===== src/rtl/pwm_seno_multi_if.sv =====
// pwm_seno_multi_if: control and status bundle for pwm_seno_multi.
// The generator sits on the slave side and the controller on the master side.
// pwm_n exists only when PWM_COMPL_EN is defined.
interface pwm_seno_multi_if #(
  parameter int R  = 6,
  parameter int CH = 3
);
  logic          en;
  logic          mode;
  logic [R-1:0]  duty_in;
  logic [CH-1:0] pwm_out;
  logic [5:0]    step_idx;
  logic          period_tick;
`ifdef PWM_COMPL_EN
  logic [CH-1:0] pwm_n;

  modport master (output en, mode, duty_in,
                  input  pwm_out, step_idx, period_tick, pwm_n);
  modport slave  (input  en, mode, duty_in,
                  output pwm_out, step_idx, period_tick, pwm_n);
`else
  modport master (output en, mode, duty_in,
                  input  pwm_out, step_idx, period_tick);
  modport slave  (input  en, mode, duty_in,
                  output pwm_out, step_idx, period_tick);
`endif
endinterface


===== src/rtl/pwm_seno_multi.sv =====
// pwm_seno_multi: multi-channel sine-modulated PWM generator.
// A shared R-bit carrier counter drives one comparator per channel. Each
// channel reads a 36-step sine duty table, offset from its neighbour by
// PH_STEP steps. The table index advances once every N carrier periods.
// Duties are shadowed at carrier wrap, so a period never changes mid-flight.
// Bypass mode (mode=1) feeds duty_in to every channel instead of the table.
//
// Optional macro PWM_COMPL_EN adds complementary outputs pwm_n with DT cycles
// of both-low after every edge. Each channel then runs a small dead-time FSM:
//   state    | meaning
//   S_IDLE_N | low side active, pwm_n high
//   S_DT_UP  | both low, counting DT before raising pwm_out
//   S_HI     | pwm_out high, compare still high
//   S_HOLD   | pwm_out held high DT cycles after compare fell
//   S_DT_DN  | both low, counting DT before raising pwm_n
module pwm_seno_multi #(
  parameter int R       = 6,
  parameter int N       = 2000,
  parameter int CH      = 3,
  parameter int PH_STEP = 12,
  parameter int DT      = 2
) (
  input  logic            clk,
  input  logic            rst,
  pwm_seno_multi_if.slave bus
);
  localparam logic [R-1:0] CNT_MAX  = '1;
  localparam logic [15:0]  N_LAST   = 16'(N - 1);
  localparam logic [5:0]   IDX_LAST = 6'd35;

  if (R < 2 || N < 1 || N > 65535 || CH < 1 || CH > 8 ||
      PH_STEP < 0 || PH_STEP > 35 || DT < 0 || DT > (1 << R) / 4) begin : g_bad_cfg
    $error("pwm_seno_multi: parameter out of range");
  end

  // 16-bit sine samples: round(65536*(0.5+0.5*sin(2*pi*i/36))), clamped.
  function automatic logic [15:0] sine_f(input logic [5:0] i);
    case (i)
      6'd0:  return 16'd32768;  6'd1:  return 16'd38458;  6'd2:  return 16'd43975;
      6'd3:  return 16'd49152;  6'd4:  return 16'd53831;  6'd5:  return 16'd57870;
      6'd6:  return 16'd61146;  6'd7:  return 16'd63560;  6'd8:  return 16'd65038;
      6'd9:  return 16'd65535;  6'd10: return 16'd65038;  6'd11: return 16'd63560;
      6'd12: return 16'd61146;  6'd13: return 16'd57870;  6'd14: return 16'd53831;
      6'd15: return 16'd49152;  6'd16: return 16'd43975;  6'd17: return 16'd38458;
      6'd18: return 16'd32768;  6'd19: return 16'd27078;  6'd20: return 16'd21561;
      6'd21: return 16'd16384;  6'd22: return 16'd11705;  6'd23: return 16'd7666;
      6'd24: return 16'd4390;   6'd25: return 16'd1976;   6'd26: return 16'd498;
      6'd27: return 16'd0;      6'd28: return 16'd498;    6'd29: return 16'd1976;
      6'd30: return 16'd4390;   6'd31: return 16'd7666;   6'd32: return 16'd11705;
      6'd33: return 16'd16384;  6'd34: return 16'd21561;  6'd35: return 16'd27078;
      default: return 16'd32768;
    endcase
  endfunction

  // Rescale a sample to the carrier width with rounding, saturating at full scale.
  function automatic logic [R-1:0] sine_duty(input logic [5:0] i);
    logic [47:0] p;
    p = ((48'(sine_f(i)) << R) + 48'd32768) >> 16;
    if (p > 48'(CNT_MAX)) return CNT_MAX;
    return p[R-1:0];
  endfunction

  // Phase offset of channel k, reduced below 36 by repeated subtraction.
  function automatic logic [5:0] phase_off(input int k);
    int v;
    v = 0;
    for (int j = 0; j < k; j++) begin
      v = v + PH_STEP;
      if (v >= 36) v = v - 36;
    end
    return 6'(v);
  endfunction

  logic [R-1:0]  cnt;
  logic [15:0]   n;
  logic [5:0]    base;
  logic          tick;
  logic [CH-1:0] cmp;

  assign tick             = bus.en & (cnt == CNT_MAX);
  assign bus.period_tick  = tick;
  assign bus.step_idx     = base;

  // Carrier counter plus the slow table-step prescaler and base index.
  always_ff @(posedge clk or posedge rst) begin
    if (rst) begin
      cnt  <= '0;
      n    <= '0;
      base <= '0;
    end else if (bus.en) begin
      cnt <= cnt + 1'b1;
      if (tick) begin
        if (n == N_LAST) begin
          n    <= '0;
          base <= (base == IDX_LAST) ? 6'd0 : base + 6'd1;
        end else begin
          n <= n + 16'd1;
        end
      end
    end
  end

  for (genvar k = 0; k < CH; k++) begin : g_ch
    localparam logic [5:0] OFF  = phase_off(k);
    localparam logic [5:0] WRAP = 6'd36 - OFF;
    logic [5:0]   idx;
    logic [R-1:0] shadow;

    // Wrap-safe index: never leaves 6 bits because we subtract before adding past 35.
    always_comb begin
      idx = base + OFF;
      if (base >= WRAP) idx = base - WRAP;
    end

    // Shadow duty reloads only at carrier wrap, using the pre-advance base.
    always_ff @(posedge clk or posedge rst) begin
      if (rst)       shadow <= '0;
      else if (tick) shadow <= bus.mode ? bus.duty_in : sine_duty(idx);
    end

    assign cmp[k] = bus.en & (cnt < shadow);
  end

`ifdef PWM_COMPL_EN
  logic [CH-1:0] po;
  logic [CH-1:0] pn;
  assign bus.pwm_out = po;
  assign bus.pwm_n   = pn;

  for (genvar k = 0; k < CH; k++) begin : g_dt
    if (DT == 0) begin : g_nodt
      logic po_q, pn_q;
      // Without dead time the pair is simply the registered compare and its inverse.
      always_ff @(posedge clk or posedge rst) begin
        if (rst) begin
          po_q <= 1'b0;
          pn_q <= 1'b0;
        end else begin
          po_q <= cmp[k];
          pn_q <= bus.en & ~cmp[k];
        end
      end
      assign po[k] = po_q;
      assign pn[k] = pn_q;
    end else begin : g_fsm
      localparam logic [2:0]   S_IDLE_N = 3'd0;
      localparam logic [2:0]   S_DT_UP  = 3'd1;
      localparam logic [2:0]   S_HI     = 3'd2;
      localparam logic [2:0]   S_HOLD   = 3'd3;
      localparam logic [2:0]   S_DT_DN  = 3'd4;
      localparam logic [R-1:0] DT_LOAD  = R'(DT - 1);
      logic [2:0]   st;
      logic [R-1:0] dt_cnt;
      logic         po_q, pn_q;

      // Break-before-make sequencer; a disabled generator restarts from a dead-time gap.
      always_ff @(posedge clk or posedge rst) begin
        if (rst) begin
          st     <= S_DT_DN;
          dt_cnt <= DT_LOAD;
          po_q   <= 1'b0;
          pn_q   <= 1'b0;
        end else if (!bus.en) begin
          st     <= S_DT_DN;
          dt_cnt <= DT_LOAD;
          po_q   <= 1'b0;
          pn_q   <= 1'b0;
        end else begin
          case (st)
            S_IDLE_N: if (cmp[k]) begin
              st     <= S_DT_UP;
              dt_cnt <= DT_LOAD;
              pn_q   <= 1'b0;
            end
            S_DT_UP: if (!cmp[k]) begin
              st     <= S_DT_DN;
              dt_cnt <= DT_LOAD;
            end else if (dt_cnt == '0) begin
              st   <= S_HI;
              po_q <= 1'b1;
            end else begin
              dt_cnt <= dt_cnt - 1'b1;
            end
            S_HI: if (!cmp[k]) begin
              st     <= S_HOLD;
              dt_cnt <= DT_LOAD;
            end
            S_HOLD: if (dt_cnt == '0) begin
              st     <= S_DT_DN;
              dt_cnt <= DT_LOAD;
              po_q   <= 1'b0;
            end else begin
              dt_cnt <= dt_cnt - 1'b1;
            end
            S_DT_DN: if (cmp[k]) begin
              st     <= S_DT_UP;
              dt_cnt <= DT_LOAD;
            end else if (dt_cnt == '0) begin
              st   <= S_IDLE_N;
              pn_q <= 1'b1;
            end else begin
              dt_cnt <= dt_cnt - 1'b1;
            end
            default: begin
              st     <= S_DT_DN;
              dt_cnt <= DT_LOAD;
              po_q   <= 1'b0;
              pn_q   <= 1'b0;
            end
          endcase
        end
      end
      assign po[k] = po_q;
      assign pn[k] = pn_q;
    end
  end
`else
  logic [CH-1:0] pwm_r;

  // Registered compare keeps the outputs glitch-free, one cycle behind cnt.
  always_ff @(posedge clk or posedge rst) begin
    if (rst) pwm_r <= '0;
    else     pwm_r <= cmp;
  end
  assign bus.pwm_out = pwm_r;
`endif
endmodule


===== src/flat_wrapper.sv =====
// flat-port wrapper written by rule: the top's interface ports become plain ports
module pwm_seno_multi_flat 
#(
  parameter int R       = 6,
  parameter int N       = 2000,
  parameter int CH      = 3,
  parameter int PH_STEP = 12,
  parameter int DT      = 2
)
  (clk, rst, bus_en, bus_mode, bus_duty_in, bus_pwm_out, bus_step_idx, bus_period_tick);
  pwm_seno_multi_if #(.R(R), .CH(CH)) bus_i ();
  input  logic clk;
  input  logic rst;
  input wire logic [$bits(bus_i.en)-1:0] bus_en;
  input wire logic [$bits(bus_i.mode)-1:0] bus_mode;
  input wire logic [$bits(bus_i.duty_in)-1:0] bus_duty_in;
  output wire logic [$bits(bus_i.pwm_out)-1:0] bus_pwm_out;
  output wire logic [$bits(bus_i.step_idx)-1:0] bus_step_idx;
  output wire logic [$bits(bus_i.period_tick)-1:0] bus_period_tick;
  assign bus_i.en = bus_en;
  assign bus_i.mode = bus_mode;
  assign bus_i.duty_in = bus_duty_in;
  assign bus_pwm_out = bus_i.pwm_out;
  assign bus_step_idx = bus_i.step_idx;
  assign bus_period_tick = bus_i.period_tick;
  pwm_seno_multi #(.R(R), .N(N), .CH(CH), .PH_STEP(PH_STEP), .DT(DT)) u_core (.clk(clk), .rst(rst), .bus(bus_i));
endmodule

===== config.mk =====
export PLATFORM = ihp-sg13g2
export DESIGN_NAME = pwm_seno_multi_flat
export DESIGN_NICKNAME = d
export VERILOG_FILES = /design/src/rtl/pwm_seno_multi_if.sv /design/src/rtl/pwm_seno_multi.sv /design/src/flat_wrapper.sv
export SDC_FILE = /design/constraint.sdc
export NUM_CORES = 1
export LEC_CHECK = 0
export ABC_AREA = 1
export BUFFER_PORTS_ARGS = -buffer_cell sg13g2_buf_4
export CAP_MARGIN = 20
export CORE_ASPECT_RATIO = 0.8
export CORE_MARGIN = 20
export CORE_UTILIZATION = 55
export DETAILED_ROUTE_END_ITERATION = 12
export GPL_ROUTABILITY_DRIVEN = 1
export GPL_TIMING_DRIVEN = 0
export PLACE_DENSITY = 0.79
export SYNTH_ARGS = -nofsm -noshare
export SYNTH_HDL_FRONTEND = slang
export SYNTH_SLANG_ARGS = --single-unit
export TNS_END_PERCENT = 20

===== constraint.sdc =====
create_clock -name clk -period 2.11 [get_ports clk]
set_input_delay 0 -clock clk [delete_from_list [all_inputs] [get_ports clk]]
set_output_delay 0 -clock clk [all_outputs]
set_load 0.02 [all_outputs]

==> results.cfg, run 1 <==
[clock_network]
cts_inserted_buffers = 9
root_buffer = buf_4
cts.clk_slew.worst_paths_ns = 0.05
cts_tree = built
clock-sinks = 49
htreeDepth = 3
clk_path_buf_depth = 2
clk_latency_ns = 0.24

[logic_synthesis]
seq_area_frac_synth_pct = 37.18
ys_ff_latch = 49
syn_avg_cell_area_um2 = 12.39
yosysTopAreaCellShare_pct = 37.18
synth_cell_type_count = 31
synth.net_count = 531
postSynthCellCount = 521
synth.area.top_cells = dfrbpq_1, nand2_1, nor2_1
synth_area_leader_cell = dfrbpq_1
yosysWarningCount = 1
synth_area_um2 = 6457

[setup_path]
cp-start-kind = register
crit_fanout = 8
rr_startpoint = u_core.bus.step_idx[1]
worstSetupStartpoint = u_core.bus.step_idx[1]
critPathRequiredTime_ns = 2.22
cp-end-kind = register
critPathArrivalTime_ns = 2.06
critPathKind = reg2reg

[pwr]
p_int_uw = 1929
comb_power_share_pct = 17.4
leakage_uw = 0.2724
p_per_area_nw_per_um2 = 354.8
switching_share_pct = 23.33
p_sw_uw = 586.9
clock_power_share_pct = 15.4
power_frac_seq_pct = 67.2
max-vdd-ir-drop_v = 0.009095
power.total_uw = 2516

[drt]
drtAntennaViolNets = 0
routedWlPerCell_um = 23.42
first_iter_violations = 390
wl_metal3_um = 6168
firstDrtPassIters = 4
drc = 0
metal4_length_um = 739
dr_total_vias = 3752
wirelength_um = 13580
drt-metal2-wl_um = 6657
vias_per_cell = 6.469

[floorplanning]
num_rows = 24
start_util_pct = 58.85
dieArea_um2 = 22060
coreArea_um2 = 10970
taps = 0
fp.dieW_um = 161.1
die_h_um = 136.9
pin_count = 20

[sta]
drv_fanout = 0
worstMarginPinSlew_ns = 0.2730
setup_viol = 0
fin_setup_tns_ns = 0
clock_skew_ns = 0.01344
slew_violations = 0
timing.slew.headroom_pct = 89.11
rsz0062_at_grt = no
max_freq_ghz = 0.5119
fin_crit_ns = 1.953
hold_viol = 0
final.period_utilization_pct = 92.58

[run]
maxCapViolCount = 0

[global_route]
grt_pass1_wl_um = 21820
track_usage_pct = 8.373
antenna_found_initial = 0
grt_pass1_vias = 3579
grt_start_max_net_pins = 9
grt_overflow = 0

[final_layout]
fill_cells = 599
multi_input_area_um2 = 3511
stdcell_area_um2 = 7091
antenna_cells = 0
mostFrequentLayoutCell = nand2_1
final_util_pct = 64.62
regArea_um2 = 2400
layout_common_cells = nand2_1, nor2_1, inv_1
num-nets-final = 585
area_growth_pct = 9.806
final_layout_size_suffix_gt1_share_pct = 12.59
final_cell_count_no_fill = 580

[hold_path]
hp-start = bus_mode
hold_class = in2reg

[status]
outcome = complete, no violations

[placement]
placed_area_um2 = 6864
placed_cells = 558
hpwl_um = 10450
place_congestion = 0.4675
portBuffers = 19
-- per-layer routing --
layer,share of wire [%],track usage (%),vias to the layer above
Metal2,49,20.42,1746
Metal5,0.14,0,-
Metal4,5.4,0.1818,2
Metal1,-,-,1875
Metal3,45,13.64,129
-- kinds of logic (layout without fill, tap and decap cells) --
| logic type | after synthesis | count (layout) | synth area share [%] |
|---|---|---|---|
| buffers and inverters | 79 | 138 | 8.459 |
| XOR/XNOR | 17 | 17 | 3.822 |
| flip-flops | 49 | 49 | 37.18 |
| AO/OA/AOI/OAI | 120 | 120 | 18.08 |
| AND/OR/NAND/NOR | 256 | 256 | 32.46 |
-- flip-flops by register name, summed over array words and instances, names as in the netlist --
register,flops
u_core.g_ch.shadow,18
u_core.n,16
u_core.bus.step_idx,6
u_core.cnt,6
u_core.bus.pwm_out,3
-- timing repair --
action | in CTS | in global routing
endpoints found under the setup margin | 0 | 12
setup buffers | 0 | 5
hold endpoints to repair | 5 | 0
gates resized for setup | 0 | 3
hold buffers | 1 | 0
-- cell usage after synthesis, drive strengths merged --
master / number
nand2: 115
and2: 2
nor3: 13
nor2b: 7
a21o: 2
nor4: 3
nand4: 5
a21oi: 47
nand2b: 6
nand3b: 1
o21ai: 44
nor2: 76
inv: 65
a221oi: 5
nand3: 28
dfrbpq: 49
a22oi: 22
buf: 14
xor2: 3
xnor2: 14
-- worst paths after layout --
check | cells after the start | end | slack, ns
setup reg to reg | 14 | u_core.g_ch[0].shadow[0] | 0.16
hold / removal | 4 | u_core.g_ch[0].shadow[5] | 0.02
max in group asynchronous | 5 | u_core.g_ch[0].shadow[5] | 1.33
min in group asynchronous | 3 | u_core.g_ch[2].shadow[1] | 0.16
setup / recovery | 14 | u_core.g_ch[0].shadow[0] | 0.16
hold reg to reg | 1 | u_core.cnt[1] | 0.30
-- power groups by stage --
stage | clock [uW] | sequential (uW) | combinational [uW]
floorplan | 0 | 1680 | 287
global placement | 0 | 1690 | 404
detailed placement | 0 | 1700 | 426
CTS | 400 | 1680 | 434
global route | 428 | 1700 | 486
finish | 388 | 1690 | 438
-- stage by stage --
stage	setup WS (ns)	hold slack, ns
3_5_place_dp	0.07137	0.1861
4_1_cts	0.04169	0.003559
2_1_floorplan	0.6541	0.07856
5_1_grt	0.003079	0.007100
3_3_place_gp	0.4196	0.1789
6_report	0.1565	0.02451
-- worst max-delay path, cell delays in order (launching register included) --
cell and delay [ns]:
dfrbpq_1 0.22, buf_2 0.10, buf_1 0.18, nor2_2 0.14, inv_1 0.12, nand2_2 0.17, inv_2 0.16, nand2_1 0.10
o21ai_1 0.11, o21ai_1 0.09, o21ai_1 0.10, nand2b_1 0.09, nand2_1 0.04, nand2_1 0.12, a21oi_1 0.09
-- layout make-up --
type	instances	area share, %
Clock inverter	7	0.5374
Buffer	14	2.226
Inverter	65	5.476
Sequential cell	49	33.85
Timing Repair Buffer	43	6.551
Multi-Input combinational cell	393	49.51
Clock buffer	9	1.842
(Power assumes the default switching activity.)
==> run 2, diff against run 1 <==
--- a/config.mk
+++ b/config.mk
@@ -10,11 +10,11 @@
 export CAP_MARGIN = 20
 export CORE_ASPECT_RATIO = 0.8
 export CORE_MARGIN = 20
-export CORE_UTILIZATION = 55
+export CORE_UTILIZATION = 39
 export DETAILED_ROUTE_END_ITERATION = 12
 export GPL_ROUTABILITY_DRIVEN = 1
 export GPL_TIMING_DRIVEN = 0
-export PLACE_DENSITY = 0.79
+export PLACE_DENSITY = 0.6
 export SYNTH_ARGS = -nofsm -noshare
 export SYNTH_HDL_FRONTEND = slang
 export SYNTH_SLANG_ARGS = --single-unit
==> results.cfg, run 2 (same netlist as run 1, synthesis figures left out) <==
[clock_network]
clk_latency_ns = 0.18
htreeDepth = 3
clk_path_buf_depth = 2
cts_inserted_buffers = 9
root_buffer = buf_8
cts_tree = built
clock-sinks = 49
cts.clk_slew.worst_paths_ns = 0.03

[drt]
dr_total_vias = 3619
drc = 0
routedWlPerCell_um = 24.18
wirelength_um = 14030
firstDrtPassIters = 4
drt-metal2-wl_um = 6490
drtAntennaViolNets = 0
vias_per_cell = 6.240
wl_metal3_um = 6894
highest_layer = Metal4
first_iter_violations = 209
metal4_length_um = 640

[setup_path]
critPathRequiredTime_ns = 2.16
rr_endpoint = u_core.g_ch[1].shadow[0]
critPathKind = in2reg
cp-end-kind = register
crit_top_cell = nand2_2
r2r_setup_slack_ns = 0.19
crit_slowest_cell = dlygate4sd3_1
rr_startpoint = u_core.bus.step_idx[4]
crit_fanout = 8
critPathArrivalTime_ns = 1.97
cp-start-kind = input pin
r2r_cells = 18
slowest_delay_ns = 0.35
path_cells = dlygate4sd3_1 -> buf_4 -> nand2_2 -> nor2_2 -> nand3_1 -> nor2_2 -> nand2_2 -> buf_8 -> buf_1 -> inv_8 -> nand3_1 -> nor2b_2 -> nand2_2 -> nor3_2 -> nand2_2 -> nor2b_2 -> nor2_1 -> nor3_2

[sta]
hold_viol = 0
max_freq_ghz = 0.5203
final.period_utilization_pct = 91.09
fin_crit_ns = 1.922
timing.slew.headroom_pct = 88.15
drv_fanout = 0
worstMarginPinSlew_ns = 0.2972
fin_setup_tns_ns = 0
setup_viol = 0
slew_violations = 0
clock_skew_ns = 0.004441

[floorplanning]
dieArea_um2 = 28520
taps = 0
start_util_pct = 41.04
die_h_um = 155.1
coreArea_um2 = 15730
num_rows = 29
fp.dieW_um = 183.9
pin_count = 20

[final_layout]
final_layout_size_suffix_gt1_share_pct = 12.24
mostFrequentLayoutCell = nand2_1
top_register = u_core.g_ch.shadow
layout_common_cells = nand2_1, nor2_1, inv_1
largest_reg_flops = 18
area_growth_pct = 11.01
final_util_pct = 45.57
num-nets-final = 585
final_cell_count_no_fill = 580
largest_registers = u_core.g_ch.shadow (18), u_core.n (16)
antenna_cells = 0

[placement]
place_congestion = 0.4720
portBuffers = 19
hpwl_um = 11210
placed_cells = 558

[pwr]
max-vdd-ir-drop_v = 0.005321
p_per_area_nw_per_um2 = 376.4
leakage_uw = 0.5607

[run]
maxCapViolCount = 0

[global_route]
grt_pass1_wl_um = 22720
antenna_found_initial = 0
track_usage_pct = 6.845
grt_overflow = 0
grt_pass1_vias = 3649
grt_start_max_net_pins = 9

[hold_path]
hp-start = bus_mode
holdPathStages = 4
hold_end = u_core.g_ch[0].shadow[3]
hold_class = in2reg

[status]
outcome = complete, no violations
[run 2: cell count changes in the layout (fill, tap and decap cells not counted)]
cell | before | now
buf_1 | 26 | 28
buf_2 | 5 | 3
buf_4 | 33 | 24
buf_8 | 1 | 10
[run 2: through the flow]
step	area [um^2]	worst slack [ns]	hold slack (ns)	power (uW)
after floorplan	6457	0.6541	0.07856	1970
after global placement	6733	0.3727	0.1758	2105
after detailed placement	6864	0.1038	0.1686	2127
after CTS	7131	0.08622	0.08000	2715
after global routing	7169	-0.005252	0.1063	2820
final	7169	0.1879	0.09112	2699
[run 2: what timing repair did]
action                     CTS  global route
hold buffers                 1             0
hold endpoints to repair     3             0
setup endpoints to repair    0            11
gates resized for setup      0             1
setup buffers                0             5
[run 2: how the worst max path moves through the flow]
| stage | startpoint | endpoint | slack (ns) | depth (start not counted) |
|---|---|---|---|---|
| 5_1_grt | u_core.bus.step_idx[4] | u_core.g_ch[1].shadow[0] | -0.005 | 18 |
| 2_1_floorplan | u_core.cnt[0] | u_core.n[8] | 0.65 | 15 |
| 3_5_place_dp | u_core.bus.step_idx[0] | u_core.g_ch[0].shadow[0] | 0.10 | 15 |
| 4_1_cts | u_core.bus.step_idx[0] | u_core.g_ch[0].shadow[0] | 0.09 | 15 |
| 3_3_place_gp | u_core.bus.step_idx[1] | u_core.g_ch[0].shadow[0] | 0.37 | 13 |
| 6_report | bus_en | u_core.n[8] | 0.19 | 18 |
[run 2: critical path: cells and delay by family]
family	cells	cell delay (ns)
buf+inv	5	0.79
simple gates	13	1.19
[run 2: power breakdown]
group	switching, uW	internal [uW]
sequential	119	1570
clock	257	324
combinational	233	191
[run 2: layer usage]
layer	global-route usage [%]	up-vias
Metal5	0	-
Metal1	-	1876
Metal3	11.98	93
Metal2	15.78	1650
Metal4	0.04800	0
[run 2: final cells by class]
class	instances	area [um^2]
fill	1005	8564
multi-input combinational	393	3511
sequential	49	2400
timing repair buffer	43	460.9
inverter	65	388.3
clock buffer	9	212.3
buffer	14	157.9
clock inverter	7	38.10
==> run 3, diff against run 2 <==
--- a/config.mk
+++ b/config.mk
@@ -14,7 +14,8 @@
 export DETAILED_ROUTE_END_ITERATION = 12
 export GPL_ROUTABILITY_DRIVEN = 1
 export GPL_TIMING_DRIVEN = 0
-export PLACE_DENSITY = 0.6
+export PLACE_DENSITY = 0.66
+export SETUP_SLACK_MARGIN = 0.5
 export SYNTH_ARGS = -nofsm -noshare
 export SYNTH_HDL_FRONTEND = slang
 export SYNTH_SLANG_ARGS = --single-unit
==> results.cfg, run 3 (same netlist as run 1, synthesis figures left out) <==
[placement]
place_congestion = 0.5067
portBuffers = 19
hpwl_um = 10690

[floorplanning]
start_util_pct = 41.04
coreArea_um2 = 15730
taps = 0
num_rows = 29
die_h_um = 155.1
dieArea_um2 = 28520
pin_count = 20
fp.dieW_um = 183.9

[sta]
max_freq_ghz = 0.5967
fin_setup_tns_ns = 0
fin_crit_ns = 1.676
slew_violations = 0
final.period_utilization_pct = 79.42
timing.slew.headroom_pct = 88.40
hold_viol = 0
setup_viol = 0
drv_fanout = 0
worstMarginPinSlew_ns = 0.2909
clock_skew_ns = 0.005657
rsz0062_at_grt = yes

[global_route]
grt_pass1_vias = 3766
grt_pass1_wl_um = 22640
grt_overflow = 0
antenna_found_initial = 0
track_usage_pct = 6.758
grt_start_max_net_pins = 9

[hold_path]
hold_class = in2reg
hp-start = bus_mode
hold_end = u_core.g_ch[0].shadow[5]
holdPathStages = 4

[setup_path]
crit_fanout = 2
rr_endpoint = u_core.cnt[4]
critPathRequiredTime_ns = 2.17
critPathKind = reg2reg
r2r_setup_slack_ns = 0.43
r2r_cells = 20
critPathArrivalTime_ns = 1.73
rr_startpoint = u_core.cnt[0]
cp-end-kind = register
cp-start-kind = register

[clock_network]
clock-sinks = 49
root_buffer = buf_8
cts.clk_slew.worst_paths_ns = 0.03
cts_tree = built
clk_path_buf_depth = 2
cts_inserted_buffers = 9
htreeDepth = 3
clk_latency_ns = 0.18

[final_layout]
layout_common_cells = nand2_1, buf_1, nor2_1
final_layout_size_suffix_gt1_share_pct = 18.94
fill_cells = 946
final_util_pct = 50.28
top_register = u_core.g_ch.shadow
largest_reg_flops = 18
area_growth_pct = 22.51
largest_registers = u_core.g_ch.shadow (18), u_core.n (16)
num-nets-final = 644
antenna_cells = 0
mostFrequentLayoutCell = nand2_1

[drt]
firstDrtPassIters = 5
dr_total_vias = 3862
first_iter_violations = 268
vias_per_cell = 6.044
drc = 0
routedWlPerCell_um = 22.85
wirelength_um = 14600
drtAntennaViolNets = 0

[run]
maxCapViolCount = 0

[pwr]
p_per_area_nw_per_um2 = 347.8
max-vdd-ir-drop_v = 0.006141
leakage_uw = 0.5274

[status]
outcome = complete, no violations
==> run 3: timing repair <==
action | 4_1_cts | 5_1_grt
setup buffers | 27 | 35
resized for setup | 30 | 39
pin swaps | 6 | 17
setup endpoints to repair | 33 | 21
hold buffers | 2 | 0
hold endpoints to repair | 2 | 0
==> run 3: routing by layer <==
metal	global-route usage (%)	vias to the layer above	routed length [um]
Metal4	0.09600	0	633
Metal2	15.98	1725	7231
Metal1	-	1997	-
Metal5	0	-	0
Metal3	11.48	140	6739
==> run 3: power breakdown <==
| part | switching, uW | internal, uW |
|---|---|---|
| registers | 110 | 1580 |
| logic | 259 | 227 |
| clock network | 253 | 324 |
| total | 621 | 2130 |
==> run 3: worst max path at each step <==
stage	depth (start not counted)	end	slack, ns	startpoint
5_1_grt	20	u_core.cnt[4]	0.31	u_core.cnt[0]
3_5_place_dp	17	u_core.g_ch[1].shadow[1]	0.15	u_core.bus.step_idx[0]
3_3_place_gp	16	u_core.g_ch[1].shadow[1]	0.42	u_core.bus.step_idx[0]
6_report	20	u_core.cnt[4]	0.43	u_core.cnt[0]
2_1_floorplan	15	u_core.n[8]	0.65	u_core.cnt[0]
4_1_cts	20	u_core.cnt[4]	0.48	u_core.cnt[1]
==> run 3: metrics by stage <==
| stage | std cells | worst slack (ns) | hold slack, ns | instance area [um^2] | power [uW] |
|---|---|---|---|---|---|
| 6_report | 639 | 0.4341 | 0.08873 | 7911 | 2751 |
| 5_1_grt | 639 | 0.3144 | 0.09325 | 7911 | 2855 |
| 4_1_cts | 604 | 0.4817 | 0.01562 | 7466 | 2727 |
| 3_5_place_dp | 559 | 0.1529 | 0.1727 | 6871 | 2122 |
| 3_3_place_gp | 540 | 0.4190 | 0.1693 | 6733 | 2102 |
| 2_1_floorplan | 521 | 0.6541 | 0.07856 | 6457 | 1970 |
==> run 3: cell type report <==
cell class | instances | area (um^2) | share of cell area (%)
sequential | 49 | 2408 | 30.44
timing repair buffer | 102 | 1040 | 13.14
clock buffer | 9 | 212.3 | 2.683
buffer | 14 | 185.1 | 2.339
multi-input combinational | 393 | 3611 | 45.64
clock inverter | 7 | 38.10 | 0.4817
inverter | 65 | 417.3 | 5.275
==> run 3: critical path, cell delays in order, from the launching register on <==
cell and delay, ns:
dfrbpq_2 0.19, nand2_2 0.05, nor2_2 0.06, nand3_1 0.10, buf_1 0.10, buf_1 0.06
buf_1 0.07, buf_1 0.06, buf_1 0.06, buf_2 0.07, buf_2 0.07, buf_1 0.06
buf_1 0.07, buf_2 0.07, buf_1 0.06, buf_1 0.06, buf_1 0.06, buf_1 0.06
buf_1 0.06, buf_2 0.08, xnor2_1 0.08
